===== config.mk =====
export PLATFORM = asap7
export DESIGN_NAME = sr_flag_controller
export DESIGN_NICKNAME = d
export VERILOG_FILES = /design/src/rtl/sr_ctrl_pkg.sv /design/src/rtl/rr_arbiter.sv /design/src/rtl/sr_flip_flop.sv /design/src/rtl/sr_flag_controller.sv
export SDC_FILE = /design/constraint.sdc
export NUM_CORES = 1
export LEC_CHECK = 0
export ABC_CLOCK_PERIOD_IN_PS = 350
export BUFFER_PORTS_ARGS = -buffer_cell BUFx4_ASAP7_75t_R
export CAP_MARGIN = 5
export CORE_ASPECT_RATIO = 0.8
export CORE_MARGIN = 1
export CORE_UTILIZATION = 50
export CORNER = BC
export DETAILED_ROUTE_END_ITERATION = 12
export PLACE_DENSITY = 0.7
export SETUP_SLACK_MARGIN = 50.0
export SYNTH_ARGS = -nofsm -noshare
export SYNTH_HDL_FRONTEND = slang
export SYNTH_SLANG_ARGS = --single-unit

===== constraint.sdc =====
# times in ps, capacitances in fF
create_clock -name i_clk -period 350 [get_ports i_clk]
set_input_delay 52.5 -clock i_clk [delete_from_list [all_inputs] [get_ports i_clk]]
set_output_delay 52.5 -clock i_clk [all_outputs]
set_load 10 [all_outputs]

===== src/rtl/sr_ctrl_pkg.sv =====
// Shared state encodings and op codes for the SR flag controller.
package sr_ctrl_pkg;

    typedef enum logic [1:0] {
        ST_INIT  = 2'd0,
        ST_IDLE  = 2'd1,
        ST_DRIVE = 2'd2,
        ST_ACK   = 2'd3
    } state_t;

    localparam logic OP_CLR = 1'b0;
    localparam logic OP_SET = 1'b1;

endpackage


===== src/rtl/rr_arbiter.sv =====
// Combinational round-robin picker: first request at or after pointer+1, wrapping.
module rr_arbiter
    import sr_ctrl_pkg::*;
#(
    parameter  int unsigned NREQ = 4,
    localparam int unsigned PTRW = $clog2(NREQ)
) (
    input  logic [NREQ-1:0] i_req,
    input  logic [PTRW-1:0] i_ptr,
    output logic [NREQ-1:0] o_gnt,
    output logic            o_valid,
    output logic [PTRW-1:0] o_idx
);

    int unsigned w_cand;

    // Scan requesters in rotated order starting just after the last winner.
    always_comb begin
        o_gnt   = '0;
        o_valid = 1'b0;
        o_idx   = '0;
        w_cand  = 0;
        for (int unsigned k = 1; k <= NREQ; k++) begin
            w_cand = (32'(i_ptr) + k) % NREQ;
            if (!o_valid && i_req[PTRW'(w_cand)]) begin
                o_valid               = 1'b1;
                o_idx                 = PTRW'(w_cand);
                o_gnt[PTRW'(w_cand)]  = 1'b1;
            end
        end
    end

endmodule


===== src/rtl/sr_flip_flop.sv =====
// Clocked SR storage cell with no reset of its own; the controller clears it.
module sr_flip_flop (
    input  logic i_clk,
    input  logic i_s,
    input  logic i_r,
    output logic o_q
);

    logic r_q;

    // Set takes priority; the controller never presents S and R together.
    always_ff @(posedge i_clk) begin
        if (i_s) begin
            r_q <= 1'b1;
        end else if (i_r) begin
            r_q <= 1'b0;
        end
    end

    assign o_q = r_q;

endmodule


===== src/rtl/sr_flag_controller.sv =====
// Arbitrates set/clear requests onto a bank of SR flags, one S or R pulse per op.
module sr_flag_controller
    import sr_ctrl_pkg::*;
#(
    parameter  int unsigned NREQ   = 4,
    parameter  int unsigned NFLAGS = 8,
    localparam int unsigned IDXW   = $clog2(NFLAGS)
) (
    input  logic                 i_clk,
    input  logic                 i_rst_n,
    input  logic [NREQ-1:0]      i_req,
    input  logic [NREQ-1:0]      i_op,
    input  logic [NREQ*IDXW-1:0] i_idx,
    output logic [NREQ-1:0]      o_gnt,
    output logic [NREQ-1:0]      o_done,
    output logic [NFLAGS-1:0]    o_flags,
    output logic                 o_ready
);

    localparam int unsigned PTRW = $clog2(NREQ);

    state_t              r_state;
    logic [PTRW-1:0]     r_ptr;
    logic [NREQ-1:0]     r_win;
    logic [NREQ-1:0]     r_gnt;
    logic [NREQ-1:0]     r_done;
    logic                r_ready;
    logic [NFLAGS-1:0]   r_s;
    logic [NFLAGS-1:0]   r_r;

    logic [NREQ-1:0]     w_win;
    logic                w_valid;
    logic [PTRW-1:0]     w_win_idx;
    logic                w_sel_op;
    logic [IDXW-1:0]     w_sel_idx;
    logic [NFLAGS-1:0]   w_dec;
    logic [NFLAGS-1:0]   w_q;

    rr_arbiter #(
        .NREQ (NREQ)
    ) u_arb (
        .i_req   (i_req),
        .i_ptr   (r_ptr),
        .o_gnt   (w_win),
        .o_valid (w_valid),
        .o_idx   (w_win_idx)
    );

    // Select the winner's op and index, and decode the index to a one-hot flag mask.
    always_comb begin
        w_sel_op  = OP_CLR;
        w_sel_idx = '0;
        for (int i = 0; i < NREQ; i++) begin
            if (w_win[i]) begin
                w_sel_op  = i_op[i];
                w_sel_idx = i_idx[i*IDXW +: IDXW];
            end
        end
        w_dec = NFLAGS'(1) << w_sel_idx;
    end

    // Sequencer: INIT clears the bank, IDLE grants, DRIVE pulses S/R, ACK reports done.
    // The registered S/R pair doubles as the latched op/idx of the granted request.
    always_ff @(posedge i_clk) begin
        if (!i_rst_n) begin
            r_state <= ST_INIT;
            r_gnt   <= '0;
            r_done  <= '0;
            r_ready <= 1'b0;
            r_win   <= '0;
            r_s     <= '0;
            r_r     <= '1;
            r_ptr   <= PTRW'(NREQ - 1);
        end else begin
            case (r_state)
                ST_INIT: begin
                    r_s     <= '0;
                    r_r     <= '0;
                    r_ready <= 1'b1;
                    r_state <= ST_IDLE;
                end
                ST_IDLE: begin
                    r_s <= '0;
                    r_r <= '0;
                    if (w_valid) begin
                        r_ptr   <= w_win_idx;
                        r_win   <= w_win;
                        r_gnt   <= w_win;
                        r_s     <= (w_sel_op == OP_SET) ? w_dec : '0;
                        r_r     <= (w_sel_op == OP_SET) ? '0 : w_dec;
                        r_state <= ST_DRIVE;
                    end
                end
                ST_DRIVE: begin
                    r_gnt   <= '0;
                    r_s     <= '0;
                    r_r     <= '0;
                    r_done  <= r_win;
                    r_state <= ST_ACK;
                end
                ST_ACK: begin
                    r_done  <= '0;
                    r_state <= ST_IDLE;
                end
                default: begin
                    r_state <= ST_INIT;
                end
            endcase
        end
    end

    // Flag bank: one SR cell per flag, driven only from registered S/R.
    genvar g;
    generate
        for (g = 0; g < NFLAGS; g++) begin : g_bank
            sr_flip_flop u_ff (
                .i_clk (i_clk),
                .i_s   (r_s[g]),
                .i_r   (r_r[g]),
                .o_q   (w_q[g])
            );
        end
    endgenerate

    assign o_gnt   = r_gnt;
    assign o_done  = r_done;
    assign o_ready = r_ready;
    assign o_flags = w_q;

endmodule

After elaboration in Yosys (flattened, before gate mapping)
Index checks and enable logic that the tools add are counted.
Storage, ports and cells
  register bits: 41
  bits of input ports: 22
  output and inout bits: 17
Cells by class
  $add $sub $neg: 4
  order comparisons: 8
  equality and inequality tests: 4
  shifts and indexed selects: 1
  muxes and demuxes: 47
  bitwise gates (word level): 3
  reduce and logical (&&, ||, !) cells: 18
Operators by type and width (count)
  $mux 8: 4
  $pmux 8 s2: 2
  $mux 4: 5
  $mux 1: 16
  $pmux 4 s2: 2
  $lt 2x3->1 const B: 4
  $mux 3: 4
  $or 4x4->4: 3
  $mux 2: 5
  $bmux 1 s2: 4
  $demux 1 s2: 4
  $ge 2x1->1 const B: 4
  $shl 1x3->8 const A: 1
  $logic_and 1x1->1: 7
  $pmux 2 s3: 1
  $reduce_bool 2->1: 3
  $add 2x1->2 const B: 2
  $add 2x2->2 const B: 2
  $eq 2x2->1 const B: 2
  $reduce_and 2->1: 2
  $reduce_or 2->1: 2
  $logic_not 1->1: 3
  $eq 2x1->1 const B: 1
  $logic_not 2->1: 1
  $ne 2x1->1 const B: 1

Logic depth before layout (Yosys ltp)
Gate-level depths: netlist (run 1).
  depth in word-level cells: 21
  depth in mapped cells: 8
  depth with buffers taken out: 6

Cells and area by module
From an unflattened synthesis (run 1), not the netlist that was laid out.
Second synthesis, totals
  cells, all modules: 249
  area total of the unflattened synthesis: 30.501 sq um
Modules (own cells, without submodules)
  sr_flag_controller: times used 1, cells an instance 183, area each 22.993 sq um, seq. area each 9.623 sq um
  sr_flip_flop: times used 8, cells an instance 4, area each 0.510 sq um, seq. area each 0.292 sq um
  rr_arbiter: times used 1, cells an instance 34, area each 3.426 sq um, seq. area each 0.000 sq um

Least setup slack after synthesis (run 1)
No wires, ideal clock.
  path kind: input port to flip-flop
  start: in i_req[0]
  end: reg r_r[0]
  arrival time: 203.8 ps
  required time: 334.7 ps
  path slack: 130.9 ps
  cell stages on the path: 7
  path buffers: 1
  cell sequence: BUFx6f -> NOR2x1 -> OA21x2 -> OA211x2 -> OR4x2 -> AOI211x1 -> AO221x2
On the way
  cells in the longest elaborated chain, start to end: 20
Ends and longest elaborated chain
  start: declaration: line sr_flag_controller.sv:11  | input logic [NREQ-1:0] i_req,
  $bmux 1 s2: line rr_arbiter.sv:25  | if (!o_valid && i_req[PTRW'(w_cand)]) begin
  $mux 1 (implied by the code): line rr_arbiter.sv:25
  $mux 1: line rr_arbiter.sv:25
  $logic_not 1->1: line rr_arbiter.sv:25
  $logic_and 1x1->1: line rr_arbiter.sv:25
  $mux 1: line rr_arbiter.sv:25
  $logic_not 1->1: line rr_arbiter.sv:25
  $logic_and 1x1->1: line rr_arbiter.sv:25
  $mux 1: line rr_arbiter.sv:25
  $logic_not 1->1: line rr_arbiter.sv:25
  $logic_and 1x1->1: line rr_arbiter.sv:25
  $mux 4: line rr_arbiter.sv:25
  $mux 3 (4 in series): line sr_flag_controller.sv:54  | if (w_win[i]) begin
  $shl 1x3->8: line sr_flag_controller.sv:59  | w_dec = NFLAGS'(1) << w_sel_idx;
  $mux 8: line sr_flag_controller.sv:90  | r_r <= (w_sel_op == OP_SET) ? '0 : w_dec;
  $mux 8 (*): line sr_flag_controller.sv:85  | if (w_valid) begin
  $pmux 8 s2 (*): line sr_flag_controller.sv:75  | case (r_state)
  end signal: assignment: line sr_flag_controller.sv:90
  end: declaration: line sr_flag_controller.sv:29  | logic [NFLAGS-1:0] r_r;
Every way passes the cells marked *; elsewhere a longest branch is shown, timed or not. The select of a mux whose other input is x is not followed.
A chain may end at the register's enable or synchronous reset.

Worst setup path after layout (run 1)
  start: reg r_ptr[1]
  end: reg r_r[4]
On the way
  cells in the longest elaborated chain, start to end: 21
Ends and longest elaborated chain
  start: declaration: line sr_flag_controller.sv:23  | logic [PTRW-1:0] r_ptr;
  start signal: assignment: line sr_flag_controller.sv:73  | r_ptr <= PTRW'(NREQ - 1);
  start signal: assignment: line sr_flag_controller.sv:86  | r_ptr <= w_win_idx;
  branches (longest 19 deep; another with $lt 2x3->1)
  $mux 8 (*): line sr_flag_controller.sv:85
  $pmux 8 s2 (*): line sr_flag_controller.sv:75
Mark *: on every way between the ends. The select of a mux whose other input is x is not followed.

==> metrics.csv, run 1 <==
stage,metric,value,unit
pwr,swShare,32.97,%
cts,clock_latency,41,ps
detailed_routing,route.m4.wl,65,um
placed_design,dp.cells,329,
status,status,"finished, final reports clean",
worst_setup_path,worst_ep_arrival_time,305,ps
cts,cts_tree,built,
placed_design,port_buffers,38,
finish,layout-drive-gt1-share,41.40,%
timing,fin_crit,272.5,ps
pwr,p_seq_share,45.4,%
timing,final.setup.tns,0,ps
pwr,ir_worst_vdd,2.859,mV
detailed_routing,ant_nets,0,
timing,fin_crit_sh,77.85,%
finish,fin_nets,306,
finish,final_cells,337,
yosys,syn_area_per_cell,0.1294,um2
yosys,synthDistinctLibCells,34,
grt,grt_max_degree,22,
timing,fmax,3670,MHz
cts,root_buffer,BUFx2,
finish,fin_area,37.60,um2
detailed_routing,wl_m2,270,um
floorplanning,start_util,52.91,%
detailed_routing,wl_per_cell,1.801,um
floorplanning,dieArea,104.9,um2
pwr,p_int,297.9,uW
pwr,p_clk_share,25.4,%
detailed_routing,drt_iter0_markers,87,
pwr,power.density,11820,mW/mm2
worst_setup_path,cp-start-kind,flop,
timing,maxSlewHeadroom,61.89,%
floorplanning,die_width,11.21,um
detailed_routing,via_per_inst,6.958,
grt,overflow,0,
finish,fillers,376,
yosys,yosysWarnings,1,
detailed_routing,routed_wl,607,um
pwr,p_sw,146.5,uW
detailed_routing,wl_m3,252,um
yosys,synth-main-ff-cell,DFFHQNx1,
floorplanning,fp.dieH,9.364,um
timing,rsz0062_at_grt,no,
finish,syn2layout_area_growth,10.93,%
yosys,netlist_instances,262,
cts,cts_buffer_depth,2,
yosys,ys_seq_elements,41,
cts,cts_setup_buffers,0,
worst_hold_path,hold_class,flop to flop,
floorplanning,placementRows,26,
cts,htreeDepth,2,
cts,clock_sinks,41,
timing,worst_slew_pin_slew,121.9,ps
finish,final_common_cell,DFFHQNx1,
worst_setup_path,cp_data_required_time,382,ps
yosys,syn-cell-area,33.90,um2
yosys,synthArstFlopShare,0,%
placed_design,hpwl,451.4,um
placed_design,dpl_cell_area,36.79,um2
finish,antenna_cells,0,
grt,grtUsageTotal,7.415,%
pwr,p_comb_share,29.2,%
detailed_routing,drtPass1Iterations,4,
worst_setup_path,worstPathMaxFanout,17,
floorplanning,io_pins,39,
timing,final-hold-violation-count,0,
worst_setup_path,crit_path_end_kind,flop,
timing,finalSetupViolCount,0,
timing,drv_slew,0,
pwr,power_leakage,0.02315,uW
detailed_routing,num_vias,2345,
worst_setup_path,crit_type,flop to flop,
cts,numCtsBuffers,5,
job,cap_violations,0,
cts,ctsHoldBuffers,0,
pwr,finalPower,444.5,uW
placed_design,gp_congestion,0.5109,
finish,layout_common_cells,"DFFHQNx1, BUFx4, INVx1",
detailed_routing,drc_errors,0,
cts,cts_resized,0,
timing,fin_skew,3.558,ps
grt,grt_pass1_vias,2104,
yosys,yosysSeqAreaShare,35.27,%
cts,clk_pin_slew,31,ps
yosys,synth.net_count,284,
grt,grt_pass1_wl,998,um
floorplanning,core,64.06,um2
==> synth_stat cells, types with 2 or more instances <==
master	n	share of area, %
BUFx2	14	3.0
BUFx6f	9	3.9
AND2x4	2	0.86
OAI21x1	6	2.1
AND2x2	22	5.7
AOI21x1	2	0.69
OR4x1	3	0.90
INVx2	2	0.34
DFFHQNx1	41	35
AND3x1	5	1.3
OA211x2	7	2.4
AO221x2	9	4.3
AO221x1	2	0.86
AO32x1	8	2.8
AO21x1	14	3.6
AOI211x1	5	2.6
AO211x2	2	1.4
OA21x2	20	6.0
NOR2x1	22	5.7
OR3x1	7	1.8
OA31x2	3	1.9
NAND2x1	8	2.1
NOR3x1	3	1.4
INVx1	36	4.6
==> through the flow <==
stage | utilization [%] | hold WS (ps) | worst slack, ps
finish | 58.69 | 35.80 | 77.54
detailed placement | 57.42 | 35.09 | 82.99
floorplan | - | 34.32 | 130.9
CTS | 58.69 | 36.17 | 82.09
global placement | 57.42 | 34.81 | 85.15
global route | 58.69 | 37.30 | 70.37
==> cells by family after synthesis <==
group | share of synthesized area (%)
buffers and inverters | 12.65
AND/OR/NAND/NOR | 21.42
AO/OA/AOI/OAI | 30.67
flip-flops | 35.27
==> power groups by stage <==
stage	Combinational [uW]	Clock, uW	Sequential [uW]
floorplan	126	0	201
global placement	129	0	209
detailed placement	129	0	209
CTS	130	113	202
global route	135	117	203
finish	130	113	202
==> final cells by class <==
class	count	area [um2]	share of cell area, %
clock buffers	7	0.7144	1.900
clock inverters	1	0.1021	0.2714
inverters	38	1.691	4.498
multi-input cells	159	17.66	46.96
flip-flops and latches	41	11.96	31.80
well taps	52	1.516	4.033
repair buffers	39	3.966	10.55
==> worst max-delay path: stages (launching register included) <==
cell and delay, ps:
DFFHQNx1 81, INVx2 34, OR3x1 18, OA31x2 23
OA21x2 39, AND4x2 39, AO221x2 23
==> state kept, by name, indices dropped and copies added (netlist names) <==
name             flops
r_r                  8
o_done               4
g_bank.u_ff.o_q      8
o_ready              1
r_state              2
r_win                4
r_s                  8
o_gnt                4
r_ptr                2
==> metal layers <==
metal	vias to the layer above	GRT usage, %	share of wire, %
M7	-	0	0
M6	0	0	0
M5	0	2.381	3.0
M4	26	2.765	11
M3	152	12.60	42
M2	1227	18.68	44
M1	940	-	-
==> worst paths after layout <==
path	startpoint	end	slack (ps)	depth (start not counted)
max	r_ptr[1]$_SDFFE_PN1P_	r_r[4]$_SDFFE_PN1P_	78	6
min reg2reg	r_s[1]$_SDFFE_PN0P_	g_bank[1].u_ff.o_q$_SDFFE_PP1P_	36	1
max reg2reg	r_ptr[1]$_SDFFE_PN1P_	r_r[4]$_SDFFE_PN1P_	78	6
min	r_s[1]$_SDFFE_PN0P_	g_bank[1].u_ff.o_q$_SDFFE_PP1P_	36	1
No activity file was read; power rests on OpenSTA's default activity.
==> run 2: changes to the inputs <==
--- a/config.mk
+++ b/config.mk
@@ -5,7 +5,7 @@
 export SDC_FILE = /design/constraint.sdc
 export NUM_CORES = 1
 export LEC_CHECK = 0
-export ABC_CLOCK_PERIOD_IN_PS = 350
+export ABC_CLOCK_PERIOD_IN_PS = 280
 export BUFFER_PORTS_ARGS = -buffer_cell BUFx4_ASAP7_75t_R
 export CAP_MARGIN = 5
 export CORE_ASPECT_RATIO = 0.8
==> constraint.sdc (replaced) <==
# times in ps, capacitances in fF
create_clock -name i_clk -period 280 [get_ports i_clk]
set_input_delay 42 -clock i_clk [delete_from_list [all_inputs] [get_ports i_clk]]
set_output_delay 42 -clock i_clk [all_outputs]
set_load 10 [all_outputs]
==> run 2 against run 1 <==
Net effect: design area is 2.9% higher; hold slack got worse by 5.3 ps; die area stayed put; first-iteration DRC count grew 5.7%; clock skew is 0.55 ps lower; global-route usage down 0.090 points; fmax increased by 23%; core utilization rose by 1.7 points; sequential cell count unchanged.
==> metrics.csv, run 2 (synthesis results as in run 1) <==
stage,metric,value,unit,change
status,status,"finished, final reports clean",,
floorplanning,die_width,11.21,um,unchanged
placed_design,hpwl,449.7,um,-0.38%
worst_setup_path,r2r-end,r_s[3]$_SDFFE_PN0P_,,
worst_setup_path,crit_path_end_kind,flop,,
worst_setup_path,r2r_cells,8,,+2
cts,ctsHoldBuffers,0,,unchanged
finish,fillers,341,,-9.3%
timing,finalWorstSetupSlack,59.36,ps,-18.17 ps
floorplanning,start_util,52.91,%,unchanged
cts,htreeDepth,2,,unchanged
pwr,power_leakage,0.02424,uW,+4.7%
timing,fmax,4532,MHz,+23%
floorplanning,core,64.06,um2,unchanged
finish,antenna_cells,0,,unchanged
cts,clock_latency,40,ps,about the same
placed_design,gp_congestion,0.5013,,-1.9%
detailed_routing,drt_iter0_markers,92,,+5.7%
worst_hold_path,min_path_cells,2,,+1
job,cap_violations,0,,unchanged
worst_hold_path,worstHoldStart,i_rst_n,,
floorplanning,dieArea,104.9,um2,unchanged
worst_setup_path,cp-start-kind,flop,,
grt,grt_max_degree,22,,unchanged
finish,layout_common_cells,"DFFHQNx1, BUFx4, INVx1",,
detailed_routing,route.m4.wl,70,um,+7.7%
detailed_routing,wl_m3,264,um,+4.8%
detailed_routing,num_vias,2372,,+1.2%
timing,maxSlewHeadroom,62.55,%,+0.66 points
cts,clk_pin_slew,28,ps,-3 ps
detailed_routing,wl_per_cell,1.751,um,-2.8%
detailed_routing,wl_m2,249,um,-7.8%
floorplanning,fp.dieH,9.364,um,unchanged
placed_design,port_buffers,38,,unchanged
detailed_routing,routed_wl,604,um,-0.49%
timing,finalSetupViolCount,0,,unchanged
timing,fin_crit,220.6,ps,-51.83 ps
worst_setup_path,cp_data_required_time,311,ps,-71 ps
timing,rsz0062_at_grt,no,,
grt,grt_pass1_wl,984,um,-1.4%
worst_setup_path,r2r_setup_slack,59,ps,-18 ps
cts,root_buffer,BUFx2,,
grt,grt_pass1_vias,2123,,+0.90%
timing,final-hold-violation-count,0,,unchanged
worst_setup_path,worstPathMaxFanout,8,,-9
floorplanning,io_pins,39,,unchanged
grt,overflow,0,,unchanged
worst_setup_path,r2r-start,r_ptr[0]$_SDFFE_PN1P_,,
cts,cts_buffer_depth,2,,unchanged
finish,syn2layout_area_growth,14.15,%,
timing,fin_crit_sh,78.80,%,+0.95 points
worst_setup_path,crit_type,flop to flop,,
detailed_routing,drtPass1Iterations,4,,unchanged
pwr,ir_worst_vdd,4.271,mV,+49%
cts,cts_tree,built,,
cts,numCtsBuffers,5,,unchanged
finish,final_common_cell,DFFHQNx1,,
detailed_routing,ant_nets,0,,unchanged
timing,final.setup.tns,0,ps,unchanged
timing,drv_slew,0,,unchanged
timing,worst_slew_pin_slew,119.8,ps,-2.115 ps
worst_hold_path,hold_class,input port to flop,,
cts,clock_sinks,41,,unchanged
placed_design,pre_cts_ws,35.26,ps,-47.73 ps
worst_setup_path,worst_ep_arrival_time,252,ps,-53 ps
worst_hold_path,whs_endpoint,r_win[0]$_SDFFE_PN0P_,,
detailed_routing,via_per_inst,6.875,,-1.2%
finish,layout-drive-gt1-share,43.69,%,+2.3 points
finish,fin_nets,315,,+2.9%
pwr,power.density,15090,mW/mm2,+28%
timing,fin_skew,3.009,ps,-0.5499 ps
detailed_routing,drc_errors,0,,unchanged
floorplanning,placementRows,26,,unchanged
grt,grtUsageTotal,7.325,%,-0.090 points
[run 2: cell types whose count changed in the layout (fill, tap and decap cells not counted), sizes merged]
cell  before  now
BUF       46   55
INV       39   38
[run 2: critical path: stages, from the launching register on]
cell,delay [ps]
DFFHQNx2,48
BUFx6f,17
BUFx3,19
AND2x2,20
OA211x2,23
OR4x2,35
BUFx3,18
NOR2x1,11
AO32x1,19
[run 2: area by class of cell]
class	instances	area (um2)	share of cell area, %
multi-input combinational	159	17.66	45.63
sequential	41	11.98	30.97
timing repair buffer	48	4.928	12.74
inverter	38	1.691	4.371
tap	52	1.516	3.919
clock buffer	7	0.9185	2.374
[run 2: report_power, final]
group	total (uW)	leakage [uW]	internal, uW	switching [uW]
registers	247	0.00659	238	9.64
logic	181	0.0169	85.1	95.9
clock network	156	0.000761	80.3	75.5
total	584	0.0242	403	181
[run 2: metrics by stage]
step	utilization (%)	hold slack, ps	cells	power (uW)	area, um2
final	60.40	30.49	345	584.0	38.70
after global placement	57.69	35.00	331	424.2	36.96
after detailed placement	57.69	35.18	331	424.3	36.96
after floorplan	-	34.32	262	408.3	33.90
after CTS	60.13	29.46	343	581.3	38.52
after global routing	60.40	28.93	345	596.3	38.70
[run 2: timing repair]
action                     CTS  global route
setup buffers                5             2
resized for setup            2             0
hold endpoints to repair     0             0
setup endpoints to repair   16             3
pin swaps                    1             4
[run 2: how the worst max path moves through the flow]
stage                          start  slack, ps             endpoint  cells past startpoint
6_report       r_ptr[0]$_SDFFE_PN1P_         59  r_s[3]$_SDFFE_PN0P_                      8
3_3_place_gp                i_req[1]         36  r_r[5]$_SDFFE_PN1P_                      7
5_1_grt        r_ptr[0]$_SDFFE_PN1P_         53  r_r[2]$_SDFFE_PN1P_                      7
4_1_cts        r_ptr[0]$_SDFFE_PN1P_         55  r_r[2]$_SDFFE_PN1P_                      7
3_5_place_dp                i_req[1]         35  r_r[4]$_SDFFE_PN1P_                      7
2_1_floorplan  r_ptr[1]$_SDFFE_PN1P_         70  r_r[0]$_SDFFE_PN1P_                      8
[run 2: layer usage]
| layer | up-vias | GRT usage (%) | share of wire, % |
|---|---|---|---|
| M1 | 957 | - | - |
| M2 | 1254 | 18.13 | 41 |
| M5 | 0 | 2.502 | 3.1 |
| M4 | 28 | 2.804 | 12 |
| M6 | 0 | 0 | 0 |
| M3 | 133 | 12.54 | 44 |
| M7 | - | 0 | 0 |
==> run 3: changes to the inputs <==
--- a/config.mk
+++ b/config.mk
@@ -5,7 +5,7 @@
 export SDC_FILE = /design/constraint.sdc
 export NUM_CORES = 1
 export LEC_CHECK = 0
-export ABC_CLOCK_PERIOD_IN_PS = 280
+export ABC_CLOCK_PERIOD_IN_PS = 190
 export BUFFER_PORTS_ARGS = -buffer_cell BUFx4_ASAP7_75t_R
 export CAP_MARGIN = 5
 export CORE_ASPECT_RATIO = 0.8
@@ -13,7 +13,7 @@
 export CORE_UTILIZATION = 50
 export CORNER = BC
 export DETAILED_ROUTE_END_ITERATION = 12
-export PLACE_DENSITY = 0.7
+export PLACE_DENSITY = 0.72
 export SETUP_SLACK_MARGIN = 50.0
 export SYNTH_ARGS = -nofsm -noshare
 export SYNTH_HDL_FRONTEND = slang
==> constraint.sdc (replaced) <==
# times in ps, capacitances in fF
create_clock -name i_clk -period 190 [get_ports i_clk]
set_input_delay 28.5 -clock i_clk [delete_from_list [all_inputs] [get_ports i_clk]]
set_output_delay 28.5 -clock i_clk [all_outputs]
set_load 10 [all_outputs]
==> run 3 against run 2 <==
Net effect: the flow now finishes with violations (negative setup slack); worst setup slack lost 83 ps; register-to-register slack lost 83 ps; non-clock buffer count grew 47; fmax grew 3.0%; largest cell class unchanged.
==> metrics.csv, run 3 (synthesis results as in run 1) <==
stage,metric,value,unit,change
worst_setup_path,worstPathMaxFanout,7,,-1
worst_setup_path,cp-start-kind,flop,,
finish,layout_common_cells,"BUFx3, DFFHQNx1, INVx1",,
detailed_routing,drc_errors,0,,unchanged
grt,grt_pass1_vias,2335,,+10%
floorplanning,die_width,11.21,um,unchanged
status,violations,negative setup slack,,
worst_setup_path,critical_path.max_stage_delay,45,ps,-3 ps
pwr,power_leakage,0.03103,uW,+28%
finish,antenna_cells,0,,unchanged
worst_setup_path,crit_top_cell,OA21x2,,
cts,clock_sinks,41,,unchanged
placed_design,hpwl,495.1,um,+10%
timing,fin_skew,3.536,ps,+0.5270 ps
floorplanning,start_util,52.91,%,unchanged
floorplanning,placementRows,26,,unchanged
timing,drv_slew,0,,unchanged
floorplanning,fp.dieH,9.364,um,unchanged
cts,cts_tree,built,,
detailed_routing,drt_iter0_markers,69,,-25%
finish,final_common_cell,BUFx3,,
timing,rsz0062_at_grt,yes,,
worst_hold_path,worstHoldStart,i_rst_n,,
worst_setup_path,r2r-start,r_ptr[1]$_SDFFE_PN1P_,,
pwr,ir_worst_vdd,5.722,mV,+34%
grt,overflow,0,,unchanged
timing,maxSlewHeadroom,67.76,%,+5.2 points
finish,fin_area,44.24,um2,+14%
cts,htreeDepth,2,,unchanged
worst_hold_path,hold_class,input port to flop,,
detailed_routing,ant_nets,0,,unchanged
detailed_routing,via_per_inst,6.546,,-4.8%
worst_setup_path,startpoint,r_ptr[1]$_SDFFE_PN1P_,,
worst_setup_path,crit_family,compound AO/OA/AOI/OAI gates,,
pwr,finalPower,924.4,uW,+58%
worst_setup_path,cp_slowest_cell,DFFHQNx1,,
detailed_routing,num_vias,2566,,+8.2%
timing,fin_hold_ws,30.67,ps,+0.1886 ps
placed_design,gp_congestion,0.5316,,+6.0%
finish,fin_nets,362,,+15%
floorplanning,core,64.06,um2,unchanged
detailed_routing,wl_per_cell,1.625,um,-7.2%
status,status,"finished, violations left",,
job,cap_violations,0,,unchanged
timing,fmax,4670,MHz,+3.0%
timing,fin_crit,214.1,ps,-6.508 ps
cts,root_buffer,BUFx2,,
detailed_routing,drtPass1Iterations,4,,unchanged
worst_setup_path,crit_chain,BUFx6f > OR4x1 > OA21x2 > OA31x2 > OA21x2 > BUFx6f > AOI211x1 > OA21x2,,
placed_design,dpl_cell_area,40.20,um2,+8.8%
timing,finalSetupViolCount,28,,+28
cts,cts_buffer_depth,2,,unchanged
worst_setup_path,worst_ep_arrival_time,246,ps,-6 ps
worst_setup_path,crit_path_end_kind,flop,,
worst_setup_path,cp_data_required_time,222,ps,-89 ps
timing,worst_slew_pin_slew,103.2,ps,-16.66 ps
worst_setup_path,path_buf_inv,2,,-1
grt,grtUsageTotal,7.707,%,+0.38 points
finish,layout-drive-gt1-share,53.24,%,+9.5 points
detailed_routing,routed_wl,637,um,+5.5%
finish,syn2layout_area_growth,30.50,%,
timing,finalWorstSetupSlack,-24.13,ps,-83.49 ps
placed_design,port_buffers,38,,unchanged
timing,final-hold-violation-count,0,,unchanged
pwr,power.density,20900,mW/mm2,+38%
grt,grt_max_degree,21,,-4.5%
worst_setup_path,crit_type,flop to flop,,
timing,fin_crit_sh,112.7,%,+34 points
grt,grt_pass1_wl,1049,um,+6.6%
floorplanning,dieArea,104.9,um2,unchanged
cts,clock_latency,40,ps,about the same
cts,clk_pin_slew,28,ps,about the same
cts,numCtsBuffers,5,,unchanged
floorplanning,io_pins,39,,unchanged
[run 3: changes by cell type in the layout (fill, tap and decap cells not counted), moves of 3 or more]
cell	previous run	this run
BUFx4	38	21
NOR2x2	0	4
BUFx3	7	47
NOR2x1	22	18
BUFx6f	3	24
BUFx4f	1	4
[run 3: path summary, 6_finish.rpt]
kind         cells after the start                               to  slack, ps
max                              8            o_gnt[3]$_SDFFE_PN0P_        -24
max reg2reg                      8            o_gnt[3]$_SDFFE_PN0P_        -24
min reg2reg                      1  g_bank[2].u_ff.o_q$_SDFFE_PP1P_         36
min                              3            r_win[2]$_SDFFE_PN0P_         31
[run 3: worst min-delay path, cell delays in order]
cell and delay (ps):
BUFx4 16, BUFx3 22, OA21x2 16
[run 3: what timing repair did]
item / CTS / global route
gates cloned: 1 / 0
hold buffers: 0 / 0
endpoints found under the setup margin: 45 / 44
setup buffers: 17 / 3
pin swaps: 7 / 6
resized for setup: 30 / 18
[run 3: area by class of cell]
type                       instances  area (um2)
clock buffer                       7      0.9185
fill                             342       19.83
inverter                          38       1.720
multi-input combinational        159       18.02
sequential                        41       11.96
tap                               52       1.516
timing repair buffer              95       10.10
[run 3: where the power goes]
part	switching (uW)	leakage [uW]	internal, uW
clock network	108	0.000761	118
registers	10.2	0.00655	349
logic	162	0.0237	176
total	280	0.0310	644
[run 3: stage by stage]
| stage | setup TNS, ps | worst slack (ps) | utilization (%) | std cells |
|---|---|---|---|---|
| after floorplan | -288.0 | -17.91 | - | 262 |
| after global placement | -462.0 | -22.70 | 62.74 | 364 |
| after detailed placement | -490.0 | -24.20 | 62.74 | 364 |
| after CTS | -477.6 | -21.76 | 67.68 | 389 |
| after global routing | -664.6 | -29.45 | 69.05 | 392 |
| final | -519.7 | -24.13 | 69.05 | 392 |
[run 3: metal layers]
layer  track usage, %  vias up  part of all wire (%)  routed length [um]
M1                  -     1051                     -                   -
M2              17.48     1335                    39                 248
M3              15.14      153                    47                 300
M4              2.336       27                    10                  64
M5              2.462        0                   3.8                  24
M6                  0        0                     0                   0
M7                  0        -                     0                   0
